`config.mk`:
```
export PLATFORM = asap7
export DESIGN_NAME = mem_bus_arbiter_flat
export DESIGN_NICKNAME = d
export VERILOG_FILES = /design/src/rtl/mem_bus_arbiter_if.sv /design/src/rtl/mem_bus_arbiter.sv /design/src/flat_wrapper.sv
export SDC_FILE = /design/constraint.sdc
export NUM_CORES = 1
export LEC_CHECK = 0
export BUFFER_PORTS_ARGS = -buffer_cell BUFx2_ASAP7_75t_R
export CORE_MARGIN = 2
export CORE_UTILIZATION = 40
export CORNER = BC
export CTS_CLUSTER_DIAMETER = 20
export DETAILED_ROUTE_END_ITERATION = 8
export PLACE_DENSITY = 0.76
export SYNTH_ARGS = -nofsm -noshare
export SYNTH_HDL_FRONTEND = slang
export SYNTH_SLANG_ARGS = --single-unit
```
`constraint.sdc`:
```
# times in ps, capacitances in fF
create_clock -name clk -period 190 [get_ports clk]
set_clock_uncertainty 10 [all_clocks]
set_input_delay 19 -clock clk [delete_from_list [all_inputs] [get_ports clk]]
set_output_delay 19 -clock clk [all_outputs]
set_load 1 [all_outputs]
```
`src/rtl/mem_bus_arbiter_if.sv`:
```
// Request/response bundle shared by the arbiter's requester ports and its
// memory bus side; bus_* modports drop the ready line the bus does not use.
interface mem_bus_arbiter_if #(
    parameter int ADDR_W = 32,
    parameter int DATA_W = 32
);
    logic              memread;
    logic              memwrite;
    logic [ADDR_W-1:0] addr;
    logic [DATA_W-1:0] writedata;
    logic [DATA_W-1:0] readdata;
    logic              ready;

    modport master (
        output memread, memwrite, addr, writedata,
        input  readdata, ready
    );

    modport slave (
        input  memread, memwrite, addr, writedata,
        output readdata, ready
    );

    modport bus_master (
        output memread, memwrite, addr, writedata,
        input  readdata
    );

    modport bus_slave (
        input  memread, memwrite, addr, writedata,
        output readdata
    );
endinterface

```
`src/rtl/mem_bus_arbiter.sv`:
```
// Two-requester round-robin arbiter for the single memory/MMIO bus.
// Define MEM_ARB_FIXED_PRIO_EN for fixed m0-first priority instead.
module mem_bus_arbiter #(
    parameter int ADDR_W       = 32,
    parameter int DATA_W       = 32,
    parameter int READ_LATENCY = 1
) (
    input  logic                     clk,
    input  logic                     reset,
    mem_bus_arbiter_if.slave         m0,
    mem_bus_arbiter_if.slave         m1,
    mem_bus_arbiter_if.bus_master    mem,
    output logic                     owner
);
    localparam int CNT_W = 3;

    typedef enum logic [1:0] {
        IDLE,
        ISSUE,
        WAIT,
        RESP
    } state_t;

    state_t            state_q, state_d;
    logic              owner_q, owner_d;
    logic              wr_q, wr_d;
    logic [CNT_W-1:0]  cnt_q, cnt_d;
    logic              memread_q, memread_d;
    logic              memwrite_q, memwrite_d;
    logic [ADDR_W-1:0] addr_q, addr_d;
    logic [DATA_W-1:0] wdata_q, wdata_d;
    logic [DATA_W-1:0] rdata0_q, rdata0_d;
    logic [DATA_W-1:0] rdata1_q, rdata1_d;
    logic              ready0_q, ready0_d;
    logic              ready1_q, ready1_d;

    logic              pend0, pend1;
    logic              gnt;
    logic              gnt_wr;

`ifndef MEM_ARB_FIXED_PRIO_EN
    logic              last_q, last_d;
`endif

    assign pend0 = m0.memread | m0.memwrite;
    assign pend1 = m1.memread | m1.memwrite;

    always_comb begin
        gnt = 1'b0;
`ifdef MEM_ARB_FIXED_PRIO_EN
        gnt = ~pend0;
`else
        // On a tie the side that was not served last goes next
        if (pend0 && pend1) begin
            gnt = ~last_q;
        end else begin
            gnt = pend1;
        end
`endif
        gnt_wr = gnt ? m1.memwrite : m0.memwrite;
    end

    always_comb begin
        state_d    = state_q;
        owner_d    = owner_q;
        wr_d       = wr_q;
        cnt_d      = cnt_q;
        addr_d     = addr_q;
        wdata_d    = wdata_q;
        rdata0_d   = rdata0_q;
        rdata1_d   = rdata1_q;
        memread_d  = 1'b0;
        memwrite_d = 1'b0;
        ready0_d   = 1'b0;
        ready1_d   = 1'b0;
`ifndef MEM_ARB_FIXED_PRIO_EN
        last_d     = last_q;
`endif
        unique case (state_q)
            IDLE: begin
                if (pend0 || pend1) begin
                    owner_d    = gnt;
                    wr_d       = gnt_wr;
                    addr_d     = gnt ? m1.addr : m0.addr;
                    wdata_d    = gnt ? m1.writedata : m0.writedata;
                    memwrite_d = gnt_wr;
                    memread_d  = ~gnt_wr;
                    // Writes complete in the issue cycle itself
                    ready0_d   = gnt_wr & ~gnt;
                    ready1_d   = gnt_wr & gnt;
`ifndef MEM_ARB_FIXED_PRIO_EN
                    last_d     = gnt;
`endif
                    state_d    = ISSUE;
                end
            end
            ISSUE: begin
                if (wr_q) begin
                    state_d = IDLE;
                end else begin
                    cnt_d   = CNT_W'(READ_LATENCY - 1);
                    state_d = WAIT;
                end
            end
            WAIT: begin
                if (cnt_q == '0) begin
                    if (owner_q) begin
                        rdata1_d = mem.readdata;
                        ready1_d = 1'b1;
                    end else begin
                        rdata0_d = mem.readdata;
                        ready0_d = 1'b1;
                    end
                    state_d = RESP;
                end else begin
                    cnt_d = cnt_q - CNT_W'(1);
                end
            end
            RESP: begin
                state_d = IDLE;
            end
            default: begin
                state_d = IDLE;
            end
        endcase
    end

    always_ff @(posedge clk) begin
        if (!reset) begin
            state_q    <= IDLE;
            owner_q    <= 1'b0;
            wr_q       <= 1'b0;
            cnt_q      <= '0;
            memread_q  <= 1'b0;
            memwrite_q <= 1'b0;
            addr_q     <= '0;
            wdata_q    <= '0;
            rdata0_q   <= '0;
            rdata1_q   <= '0;
            ready0_q   <= 1'b0;
            ready1_q   <= 1'b0;
        end else begin
            state_q    <= state_d;
            owner_q    <= owner_d;
            wr_q       <= wr_d;
            cnt_q      <= cnt_d;
            memread_q  <= memread_d;
            memwrite_q <= memwrite_d;
            addr_q     <= addr_d;
            wdata_q    <= wdata_d;
            rdata0_q   <= rdata0_d;
            rdata1_q   <= rdata1_d;
            ready0_q   <= ready0_d;
            ready1_q   <= ready1_d;
        end
    end

`ifndef MEM_ARB_FIXED_PRIO_EN
    always_ff @(posedge clk) begin
        if (!reset) begin
            last_q <= 1'b1;
        end else begin
            last_q <= last_d;
        end
    end
`endif

    assign m0.readdata     = rdata0_q;
    assign m0.ready        = ready0_q;
    assign m1.readdata     = rdata1_q;
    assign m1.ready        = ready1_q;
    assign mem.memread     = memread_q;
    assign mem.memwrite    = memwrite_q;
    assign mem.addr        = addr_q;
    assign mem.writedata   = wdata_q;
    assign owner           = owner_q;
endmodule

```
`src/flat_wrapper.sv`:
```
// flat-port wrapper written by rule: the top's interface ports become plain ports
module mem_bus_arbiter_flat 
#(
    parameter int ADDR_W       = 32,
    parameter int DATA_W       = 32,
    parameter int READ_LATENCY = 1
)
  (clk, reset, owner, m0_memread, m0_memwrite, m0_addr, m0_writedata, m0_readdata, m0_ready, m1_memread, m1_memwrite, m1_addr, m1_writedata, m1_readdata, m1_ready, mem_memread, mem_memwrite, mem_addr, mem_writedata, mem_readdata);
  mem_bus_arbiter_if #(.ADDR_W(ADDR_W), .DATA_W(DATA_W)) m0_i ();
  mem_bus_arbiter_if #(.ADDR_W(ADDR_W), .DATA_W(DATA_W)) m1_i ();
  mem_bus_arbiter_if #(.ADDR_W(ADDR_W), .DATA_W(DATA_W)) mem_i ();
  input  logic clk;
  input  logic reset;
  output logic owner;
  input wire logic [$bits(m0_i.memread)-1:0] m0_memread;
  input wire logic [$bits(m0_i.memwrite)-1:0] m0_memwrite;
  input wire logic [$bits(m0_i.addr)-1:0] m0_addr;
  input wire logic [$bits(m0_i.writedata)-1:0] m0_writedata;
  output wire logic [$bits(m0_i.readdata)-1:0] m0_readdata;
  output wire logic [$bits(m0_i.ready)-1:0] m0_ready;
  input wire logic [$bits(m1_i.memread)-1:0] m1_memread;
  input wire logic [$bits(m1_i.memwrite)-1:0] m1_memwrite;
  input wire logic [$bits(m1_i.addr)-1:0] m1_addr;
  input wire logic [$bits(m1_i.writedata)-1:0] m1_writedata;
  output wire logic [$bits(m1_i.readdata)-1:0] m1_readdata;
  output wire logic [$bits(m1_i.ready)-1:0] m1_ready;
  output wire logic [$bits(mem_i.memread)-1:0] mem_memread;
  output wire logic [$bits(mem_i.memwrite)-1:0] mem_memwrite;
  output wire logic [$bits(mem_i.addr)-1:0] mem_addr;
  output wire logic [$bits(mem_i.writedata)-1:0] mem_writedata;
  input wire logic [$bits(mem_i.readdata)-1:0] mem_readdata;
  assign m0_i.memread = m0_memread;
  assign m0_i.memwrite = m0_memwrite;
  assign m0_i.addr = m0_addr;
  assign m0_i.writedata = m0_writedata;
  assign m0_readdata = m0_i.readdata;
  assign m0_ready = m0_i.ready;
  assign m1_i.memread = m1_memread;
  assign m1_i.memwrite = m1_memwrite;
  assign m1_i.addr = m1_addr;
  assign m1_i.writedata = m1_writedata;
  assign m1_readdata = m1_i.readdata;
  assign m1_ready = m1_i.ready;
  assign mem_memread = mem_i.memread;
  assign mem_memwrite = mem_i.memwrite;
  assign mem_addr = mem_i.addr;
  assign mem_writedata = mem_i.writedata;
  assign mem_i.readdata = mem_readdata;
  mem_bus_arbiter #(.ADDR_W(ADDR_W), .DATA_W(DATA_W), .READ_LATENCY(READ_LATENCY)) u_core (.clk(clk), .reset(reset), .m0(m0_i), .m1(m1_i), .mem(mem_i), .owner(owner));
endmodule
```
==> results of run 1 <==
## area by class of cell
cell class                 instances  area share
timing repair buffer             786       0.372
clock buffer                      28      0.0415
tap                              112      0.0207
clock inverter                     4     0.00424
inverter                         141      0.0390
sequential                       140       0.258
multi-input combinational        428       0.265
## cell usage in the layout (no fill, tap or decap), types with 4 or more instances in the layout
| cell type | netlist | final |
|---|---|---|
| BUFx24 | 0 | 5 |
| AND3x1 | 7 | 7 |
| NOR2x1 | 4 | 4 |
| DFFHQNx1 | 140 | 140 |
| OA21x2 | 134 | 134 |
| AND2x2 | 69 | 69 |
| OA211x2 | 66 | 66 |
| BUFx3 | 12 | 20 |
| BUFx10 | 0 | 16 |
| INVx1 | 141 | 141 |
| OR2x2 | 66 | 66 |
| AO21x1 | 67 | 67 |
| BUFx2 | 36 | 751 |
| BUFx6f | 1 | 15 |
## repair_timing
action	CTS	global route
hold buffers	238	214
hold endpoints to repair	133	89
setup endpoints to repair	0	3
gates resized for setup	0	1
## tightest hold or removal path: stages
cell and delay, ps:
BUFx2 10, BUFx2 12, BUFx2 13, AO21x1 17
OA21x2 18
## where the power goes
| part | switching [mW] | total (mW) | leakage, nW | internal (mW) |
|---|---|---|---|---|
| clock | 0.505 | 1.51 | 6.78 | 1.00 |
| combinational | 0.604 | 1.46 | 75.5 | 0.860 |
| sequential | 0.0470 | 1.39 | 22.7 | 1.34 |
## per-stage QoR
stage	power (mW)	cell area, sq um	std cells
floorplan	2.19	93.5	765
global placement	2.50	118	1155
detailed placement	2.50	118	1155
CTS	4.14	142	1425
global route	4.45	158	1639
finish	4.36	158	1639
## layer usage
metal	vias up	global-route usage	share of wire
M1	3964	-	-
M2	5318	0.186	0.30
M3	974	0.180	0.46
M4	177	0.0745	0.18
M5	0	0.0376	0.057
M6	0	0	0
M7	-	0	0
## kinds of logic after synthesis
| logic type | count (synthesis) | share of synthesized area |
|---|---|---|
| flops | 140 | 0.437 |
| compound gates | 271 | 0.298 |
| simple gates | 157 | 0.150 |
| buf+inv | 197 | 0.116 |
## state kept, by name, indices dropped and copies added, names as in the netlist, 2 cells and up
register	flops
u_core.m1.readdata	32
u_core.mem.addr	32
u_core.cnt_q	3
u_core.state_q	2
u_core.mem.writedata	32
u_core.m0.readdata	32
## worst max path at each step
stage          cells past startpoint  slack, ps                                     to                      startpoint
6_report                           6          2   u_core.mem.writedata[4]$_SDFFE_PN0P_      u_core.last_q$_SDFFE_PN1P_
5_1_grt                            6          2   u_core.mem.writedata[3]$_SDFFE_PN0P_      u_core.last_q$_SDFFE_PN1P_
4_1_cts                            6          6   u_core.mem.writedata[3]$_SDFFE_PN0P_      u_core.last_q$_SDFFE_PN1P_
2_1_floorplan                      5        0.1             u_core.m0.ready$_SDFF_PN0_    u_core.cnt_q[0]$_SDFFE_PN0P_
3_5_place_dp                       5          7     u_core.m0.readdata[9]$_SDFFE_PN0P_  u_core.state_q[0]$_SDFFE_PN0P_
3_3_place_gp                       6          7  u_core.mem.writedata[30]$_SDFFE_PN0P_                      m1_memread
==> flow_summary.json, run 1 <==
{
  "routed_via_density": 6.37,
  "area_growth_pct": 69.1,
  "ys.flop_type": "DFFHQNx1",
  "cp-end-kind": "flip-flop",
  "grt_usage": 0.0967,
  "required_ps": 233,
  "cts_max_path_buffers": 2,
  "grt_pass1_wl_um": 4560,
  "worstReg2RegStart": "u_core.last_q$_SDFFE_PN1P_",
  "grt_overflow_total": 0,
  "syn_avg_cell_area_sq_um": 0.122,
  "slew_headroom": 0.703,
  "insertion_delay_ps": 62,
  "multi_input_area_sq_um": 41.8,
  "die-area_sq_um": 372,
  "worstPathCellList": "INVx1, AO21x1, BUFx4f, AND2x2, BUFx2, OA21x2",
  "cts.sinks": 140,
  "synth_area_sq_um": 93.5,
  "rsz0062_at_grt": "no",
  "synthCells": 765,
  "fill_cells": 939,
  "status": "completed",
  "dp_hpwl_um": 2080,
  "crit_family": "buffers and inverters",
  "start_kind": "flip-flop",
  "drive_gt1_frac": 0.756,
  "wl_m4_um": 630,
  "timing.reg2reg.setup_slack_ps": 2,
  "io_pins": 299,
  "routedWlPerCell_um": 2.19,
  "route.m3.wl_um": 1660,
  "pre_cts_ws_ps": 6.93,
  "worst-path-buf-inv": 3,
  "finalSetupViolCount": 0,
  "utilization": 0.686,
  "numPortBuffers": 298,
  "synth_area_leaders": "DFFHQNx1 (44%), OA21x2 (15%), OA211x2 (8.2%)",
  "drc": 0,
  "ys_seq_area_frac": 0.437,
  "cp_max_fo": 27,
  "ant_nets": 0,
  "fin_setup_tns_ps": 0,
  "hold_viol_final": 0,
  "regToRegEndpoint": "u_core.mem.writedata[4]$_SDFFE_PN0P_",
  "ys_seq_elements": 140,
  "fp-row-count": 56,
  "min_path_type": "input pin to flip-flop",
  "synth_top_area_frac": 0.437,
  "h-tree-depth": 4,
  "die_h_um": 19.3,
  "worstPathArrival_ps": 231,
  "cts_setup_buffers": 0,
  "synth_warnings": 1,
  "async_flop_share": 0,
  "num_vias": 10400,
  "grt_max_degree": 34,
  "synth_cell_type_count": 22,
  "fmax_mhz": 5320,
  "yosys.cell_count.top_type": "INVx1",
  "whs_endpoint": "u_core.mem.addr[24]$_SDFFE_PN0P_",
  "num_antenna_cells": 0,
  "yosysTopAreaCell": "DFFHQNx1",
  "cts-root-buf": "BUFx4",
  "wirelength_um": 3590,
  "min-delay-start": "m1_addr[24]",
  "synth_commonest_cells": "INVx1 (141), DFFHQNx1 (140), OA21x2 (134)",
  "worst_slack_ps": 1.95,
  "fp.dieW_um": 19.3,
  "post-route-period-util": 0.990,
  "cts_tree": "done",
  "drv_cap": 0,
  "hold_path_depth": 5,
  "place.gp.congestion": 0.570,
  "criticalPathCategory": "flip-flop to flip-flop",
  "cp_slowest_cell": "DFFHQNx1",
  "grt_pass1_vias": 8627,
  "r2r_cells": 6,
  "dr.pass1.iters": 4,
  "cpPeakStageDelay_ps": 38,
  "finalHoldWorstSlack_ps": 5.16,
  "drv_slew": 0,
  "min_period_ps": 188,
  "syn_nets": 931,
  "vdd_drop_max_v": 0.00855,
  "core_sq_um": 230,
  "leakagePower_nw": 105,
  "nNetsFinal": 1680,
  "cts_buffers": 17,
  "clkTransAtPathRegs_ps": 14,
  "m2_length_um": 1090,
  "first_iter_violations": 258,
  "start_util": 0.406,
  "regArea_sq_um": 40.8,
  "p_per_area_mw_per_mm2": 27600,
  "worst_pin_slew_ps": 95.1
}
Note: power is estimated with default switching activity, not from simulation.
==> inputs of run 2 (changes only) <==
--- a/config.mk
+++ b/config.mk
@@ -6,12 +6,14 @@
 export NUM_CORES = 1
 export LEC_CHECK = 0
 export BUFFER_PORTS_ARGS = -buffer_cell BUFx2_ASAP7_75t_R
+export CORE_ASPECT_RATIO = 1.4
 export CORE_MARGIN = 2
 export CORE_UTILIZATION = 40
 export CORNER = BC
 export CTS_CLUSTER_DIAMETER = 20
 export DETAILED_ROUTE_END_ITERATION = 8
-export PLACE_DENSITY = 0.76
+export GPL_ROUTABILITY_DRIVEN = 1
+export PLACE_DENSITY_LB_ADDON = 0.15
 export SYNTH_ARGS = -nofsm -noshare
 export SYNTH_HDL_FRONTEND = slang
 export SYNTH_SLANG_ARGS = --single-unit
==> flow_summary.json, run 2 (synthesized netlist as in run 1, its figures left out) <==
{
  "vdd_drop_max_v": 0.00930,
  "seq_power_share": 0.354,
  "leakagePower_nw": 103,
  "worst_pin_slew_ps": 155,
  "cp_max_fo": 37,
  "nNetsFinal": 1677,
  "routedWlPerCell_um": 1.97,
  "dr.pass1.iters": 3,
  "fmax_mhz": 5110,
  "clkTransAtPathRegs_ps": 11,
  "placed_cell_area_sq_um": 118,
  "cts-root-buf": "BUFx4",
  "num_antenna_cells": 0,
  "start_util": 0.408,
  "insertion_delay_ps": 62,
  "cts_buffers": 17,
  "cts_tree": "done",
  "grt_overflow_total": 0,
  "worstPathCellList": "INVx2, AO21x1, BUFx6f, AND2x2, BUFx2, OA21x2",
  "core_sq_um": 229,
  "required_ps": 237,
  "min-delay-start": "m0_memread",
  "drv_slew": 0,
  "finalSetupViolCount": 14,
  "first_iter_violations": 150,
  "cts.sinks": 140,
  "cpPeakStageDelay_ps": 45,
  "cp-end-kind": "flip-flop",
  "die_h_um": 22.1,
  "fill_cells": 1129,
  "comb_power_share": 0.366,
  "drive_gt1_frac": 0.756,
  "p_int_mw": 2.83,
  "grt_max_degree": 80,
  "violations": "setup timing",
  "routed_via_density": 5.99,
  "final_area_sq_um": 156,
  "criticalPathCategory": "flip-flop to flip-flop",
  "grt_usage": 0.0921,
  "post-route-period-util": 1.03,
  "crit_start": "u_core.last_q$_SDFFE_PN1P_",
  "hold_viol_final": 0,
  "cp_slowest_cell": "DFFHQNx1",
  "power.switching_mw": 1.09,
  "numPortBuffers": 298,
  "instances_no_fill": 1656,
  "crit_family": "buffers and inverters",
  "ant_nets": 0,
  "min_period_ps": 196,
  "h-tree-depth": 4,
  "worstReg2RegStart": "u_core.last_q$_SDFFE_PN1P_",
  "place.gp.congestion": 0.567,
  "grt_pass1_wl_um": 4380,
  "fp-row-count": 66,
  "status": "complete, but fails checks",
  "grt_pass1_vias": 8452,
  "pre_cts_ws_ps": 8.61,
  "placed_cells": 1169,
  "p_per_area_mw_per_mm2": 25200,
  "area_growth_pct": 67.0,
  "mostFrequentLayoutCells": "BUFx2 (754), INVx1 (140), DFFHQNx1 (140), OA21x2 (134), AO21x1 (67)",
  "io_pins": 299,
  "rsz0062_at_grt": "yes",
  "pwr-share-clk": 0.280,
  "layout_commonest_cell": "BUFx2",
  "worst_slack_ps": -5.66,
  "netSwitchingFraction": 0.278,
  "drv_cap": 0,
  "worst-path-buf-inv": 3,
  "slew_headroom": 0.516,
  "die-area_sq_um": 374,
  "regArea_sq_um": 40.8,
  "multi_input_area_sq_um": 42.1,
  "p_total_mw": 3.93,
  "cts_max_path_buffers": 2,
  "start_kind": "flip-flop",
  "num_vias": 9921,
  "dp_hpwl_um": 2050,
  "min_path_type": "input pin to flip-flop",
  "wirelength_um": 3270,
  "drc": 0,
  "worstPathArrival_ps": 242,
  "fp.dieW_um": 16.9
}
==> run 2: cell types whose count changed in the layout (fill, tap and decap cells not counted), moves of 2 or more <==
cell    before  now
INVx3        0    7
INVx5        0    2
BUFx24       5    0
BUFx6f      15   12
INVx6        3    0
BUFx2      751  754
AND2x4       0    4
AND2x2      69   65
==> run 2: worst register-to-register path, delay by kind of cell, from the launching register on <==
family | cells | stage delay (ps)
AO/OA/AOI/OAI | 2 | 40
flip-flops | 1 | 45
AND/OR/NAND/NOR | 1 | 50
buffers and inverters | 3 | 47
==> run 2: final timing paths <==
check	slack, ps	to	depth (start not counted)
min reg2reg	42	u_core.m1.readdata[10]$_SDFFE_PN0P_	2
max reg2reg	-6	u_core.mem.writedata[27]$_SDFFE_PN0P_	6
min	3	u_core.m1.ready$_SDFF_PN0_	5
max	-6	u_core.mem.writedata[27]$_SDFFE_PN0P_	6
==> run 2: what timing repair did <==
item                                    4_1_cts  5_1_grt
hold endpoints to repair                    133       83
endpoints found under the setup margin        0       19
gates resized for setup                       0        5
hold buffers                                242      212
setup buffers                                 0        1
==> run 2: power groups by stage <==
stage	sequential [mW]	clock (mW)	combinational, mW
detailed placement	1.42	0	1.07
global route	1.39	1.15	1.49
floorplan	1.42	0	0.773
finish	1.39	1.10	1.44
global placement	1.42	0	1.07
CTS	1.39	1.12	1.23
==> run 2: cell type report <==
class | count | share of cell area
repair buffers | 783 | 0.373
clock inverters | 9 | 0.00458
inverters | 141 | 0.0396
clock buffers | 23 | 0.0270
well taps | 132 | 0.0247
multi-input cells | 428 | 0.270
flip-flops and latches | 140 | 0.262
==> run 2: layer usage <==
metal,up-vias,track usage,wire length [um]
M7,-,0,4
M6,2,0,0
M5,2,0.0397,154
M4,176,0.0606,452
M3,762,0.183,1580
M2,5021,0.169,1070
M1,3958,-,-
==> run 2: per-stage QoR <==
stage / util / hold slack [ps] / TNS, ps
2_1_floorplan: - / 22.9 / 0
3_3_place_gp: 0.514 / 39.3 / 0
3_5_place_dp: 0.514 / 39.4 / 0
4_1_cts: 0.613 / -28.5 / 0
6_report: 0.682 / 2.89 / -38.7
5_1_grt: 0.682 / 1.34 / -36.3
==> inputs of run 3 (changes only) <==
--- a/config.mk
+++ b/config.mk
@@ -5,13 +5,13 @@
 export SDC_FILE = /design/constraint.sdc
 export NUM_CORES = 1
 export LEC_CHECK = 0
-export BUFFER_PORTS_ARGS = -buffer_cell BUFx2_ASAP7_75t_R
 export CORE_ASPECT_RATIO = 1.4
 export CORE_MARGIN = 2
 export CORE_UTILIZATION = 40
 export CORNER = BC
 export CTS_CLUSTER_DIAMETER = 20
 export DETAILED_ROUTE_END_ITERATION = 8
+export DONT_BUFFER_PORTS = 1
 export GPL_ROUTABILITY_DRIVEN = 1
 export PLACE_DENSITY_LB_ADDON = 0.15
 export SYNTH_ARGS = -nofsm -noshare
==> flow_summary.json, run 3 (synthesized netlist as in run 1, its figures left out) <==
{
  "pre_cts_ws_ps": 11.7,
  "grt_overflow_total": 0,
  "p_per_area_mw_per_mm2": 28200,
  "status": "complete, but fails checks",
  "cts_buffers": 17,
  "rsz0062_at_grt": "yes",
  "routedWlPerCell_um": 2.32,
  "numPortBuffers": 0,
  "area_growth_pct": 39.5,
  "grt_usage": 0.0838,
  "route.m3.wl_um": 1340,
  "placed_cell_area_sq_um": 95.6,
  "drc": 0,
  "drv_cap": 0,
  "worstPathCellList": "BUFx8, OA211x2, BUFx2",
  "place.gp.congestion": 0.577,
  "post-route-period-util": 0.985,
  "drive_gt1_frac": 0.681,
  "die_h_um": 22.1,
  "num_vias": 8548,
  "insertion_delay_ps": 62,
  "m2_length_um": 964,
  "grt_pass1_wl_um": 3900,
  "criticalPathCategory": "input pin to flip-flop",
  "cts_tree": "done",
  "first_iter_violations": 147,
  "core_sq_um": 229,
  "cp-end-kind": "flip-flop",
  "clkTransAtPathRegs_ps": 13,
  "final_area_sq_um": 130,
  "wl_m4_um": 472,
  "vdd_drop_max_v": 0.00814,
  "finalHoldWorstSlack_ps": -26.4,
  "cts-root-buf": "BUFx4",
  "wirelength_um": 3010,
  "io_pins": 299,
  "grt_pass1_vias": 7093,
  "routed_via_density": 6.59,
  "start_kind": "input pin",
  "required_ps": 233,
  "grt_max_degree": 141,
  "dr.pass1.iters": 4,
  "drv_slew": 0,
  "cp_slowest_cell": "OA211x2",
  "cts_max_path_buffers": 2,
  "cp_max_fo": 140,
  "layout_commonest_cell": "BUFx2",
  "finalSetupViolCount": 0,
  "h-tree-depth": 4,
  "leakagePower_nw": 87.7,
  "utilization": 0.569,
  "fmax_mhz": 5350,
  "dp_hpwl_um": 1980,
  "fin_setup_tns_ps": 0,
  "placed_cells": 866,
  "worstPathArrival_ps": 230,
  "num_antenna_cells": 0,
  "worst_slack_ps": 2.92,
  "fp.dieW_um": 16.9,
  "start_util": 0.408,
  "hold_viol_final": 65,
  "worst_pin_slew_ps": 277,
  "nNetsFinal": 1319,
  "fp-row-count": 66,
  "instances_no_fill": 1298,
  "violations": "hold timing",
  "slew_headroom": 0.135,
  "ant_nets": 0,
  "cpPeakStageDelay_ps": 83,
  "min_path_type": "input pin to flip-flop",
  "mostFrequentLayoutCells": "BUFx2 (397), INVx1 (141), DFFHQNx1 (140), OA21x2 (134), AND2x2 (69)",
  "min_period_ps": 187,
  "die-area_sq_um": 374,
  "cts.sinks": 140
}
-- run 3: cell count changes in the layout (fill, tap and decap cells not counted), moves of 2 or more --
cell / change
BUFx3: -2
INVx3: -3
BUFx2: -357
INVx6: +2
INVx5: -2
AND2x4: -4
AND2x2: +4
-- run 3: per-stage QoR --
| stage | hold slack (ps) | power, mW |
|---|---|---|
| after floorplan | 22.9 | 2.19 |
| after detailed placement | 25.3 | 2.26 |
| after global placement | 25.1 | 2.25 |
| after global routing | -29.7 | 3.77 |
| after CTS | -40.7 | 3.56 |
| final | -26.4 | 3.68 |
-- run 3: timing repair --
action / in CTS / in global routing
setup endpoints to repair: 0 / 14
hold buffers: 181 / 217
setup buffers: 0 / 2
hold endpoints to repair: 140 / 83
-- run 3: routing by layer --
metal	part of all wire	global-route usage
M2	0.32	0.151
M5	0.079	0.0438
M7	0	0
M3	0.44	0.156
M4	0.16	0.0648
M6	0	0
-- run 3: area by class of cell --
cell class,instances,area (sq um)
Fill cell,1087,98.6
Multi-Input combinational cell,428,41.8
Sequential cell,140,40.8
Timing Repair Buffer,425,32.2
Inverter,141,6.17
Clock buffer,26,5.00
Tap cell,132,3.85
Clock inverter,6,0.525
-- run 3: where the power goes --
part | internal, mW | leakage, nW | switching (mW)
sequential | 1.35 | 22.7 | 0.0437
clock | 0.743 | 5.09 | 0.469
combinational | 0.591 | 59.9 | 0.485
-- run 3: final timing paths --
kind	end	start	slack, ps	cells after the start
max reg2reg	u_core.m1.readdata[28]$_SDFFE_PN0P_	u_core.cnt_q[1]$_SDFFE_PN0P_	4	6
max	u_core.m1.ready$_SDFF_PN0_	reset	3	3
min	u_core.mem.addr[5]$_SDFFE_PN0P_	m1_addr[5]	-26	3
min reg2reg	u_core.last_q$_SDFFE_PN1P_	u_core.last_q$_SDFFE_PN1P_	42	2
-- run 3: critical path: cells and delay by family --
family | cells | cell delay (ps)
AOI/OAI and AO/OA | 1 | 83
buffers and inverters | 2 | 45
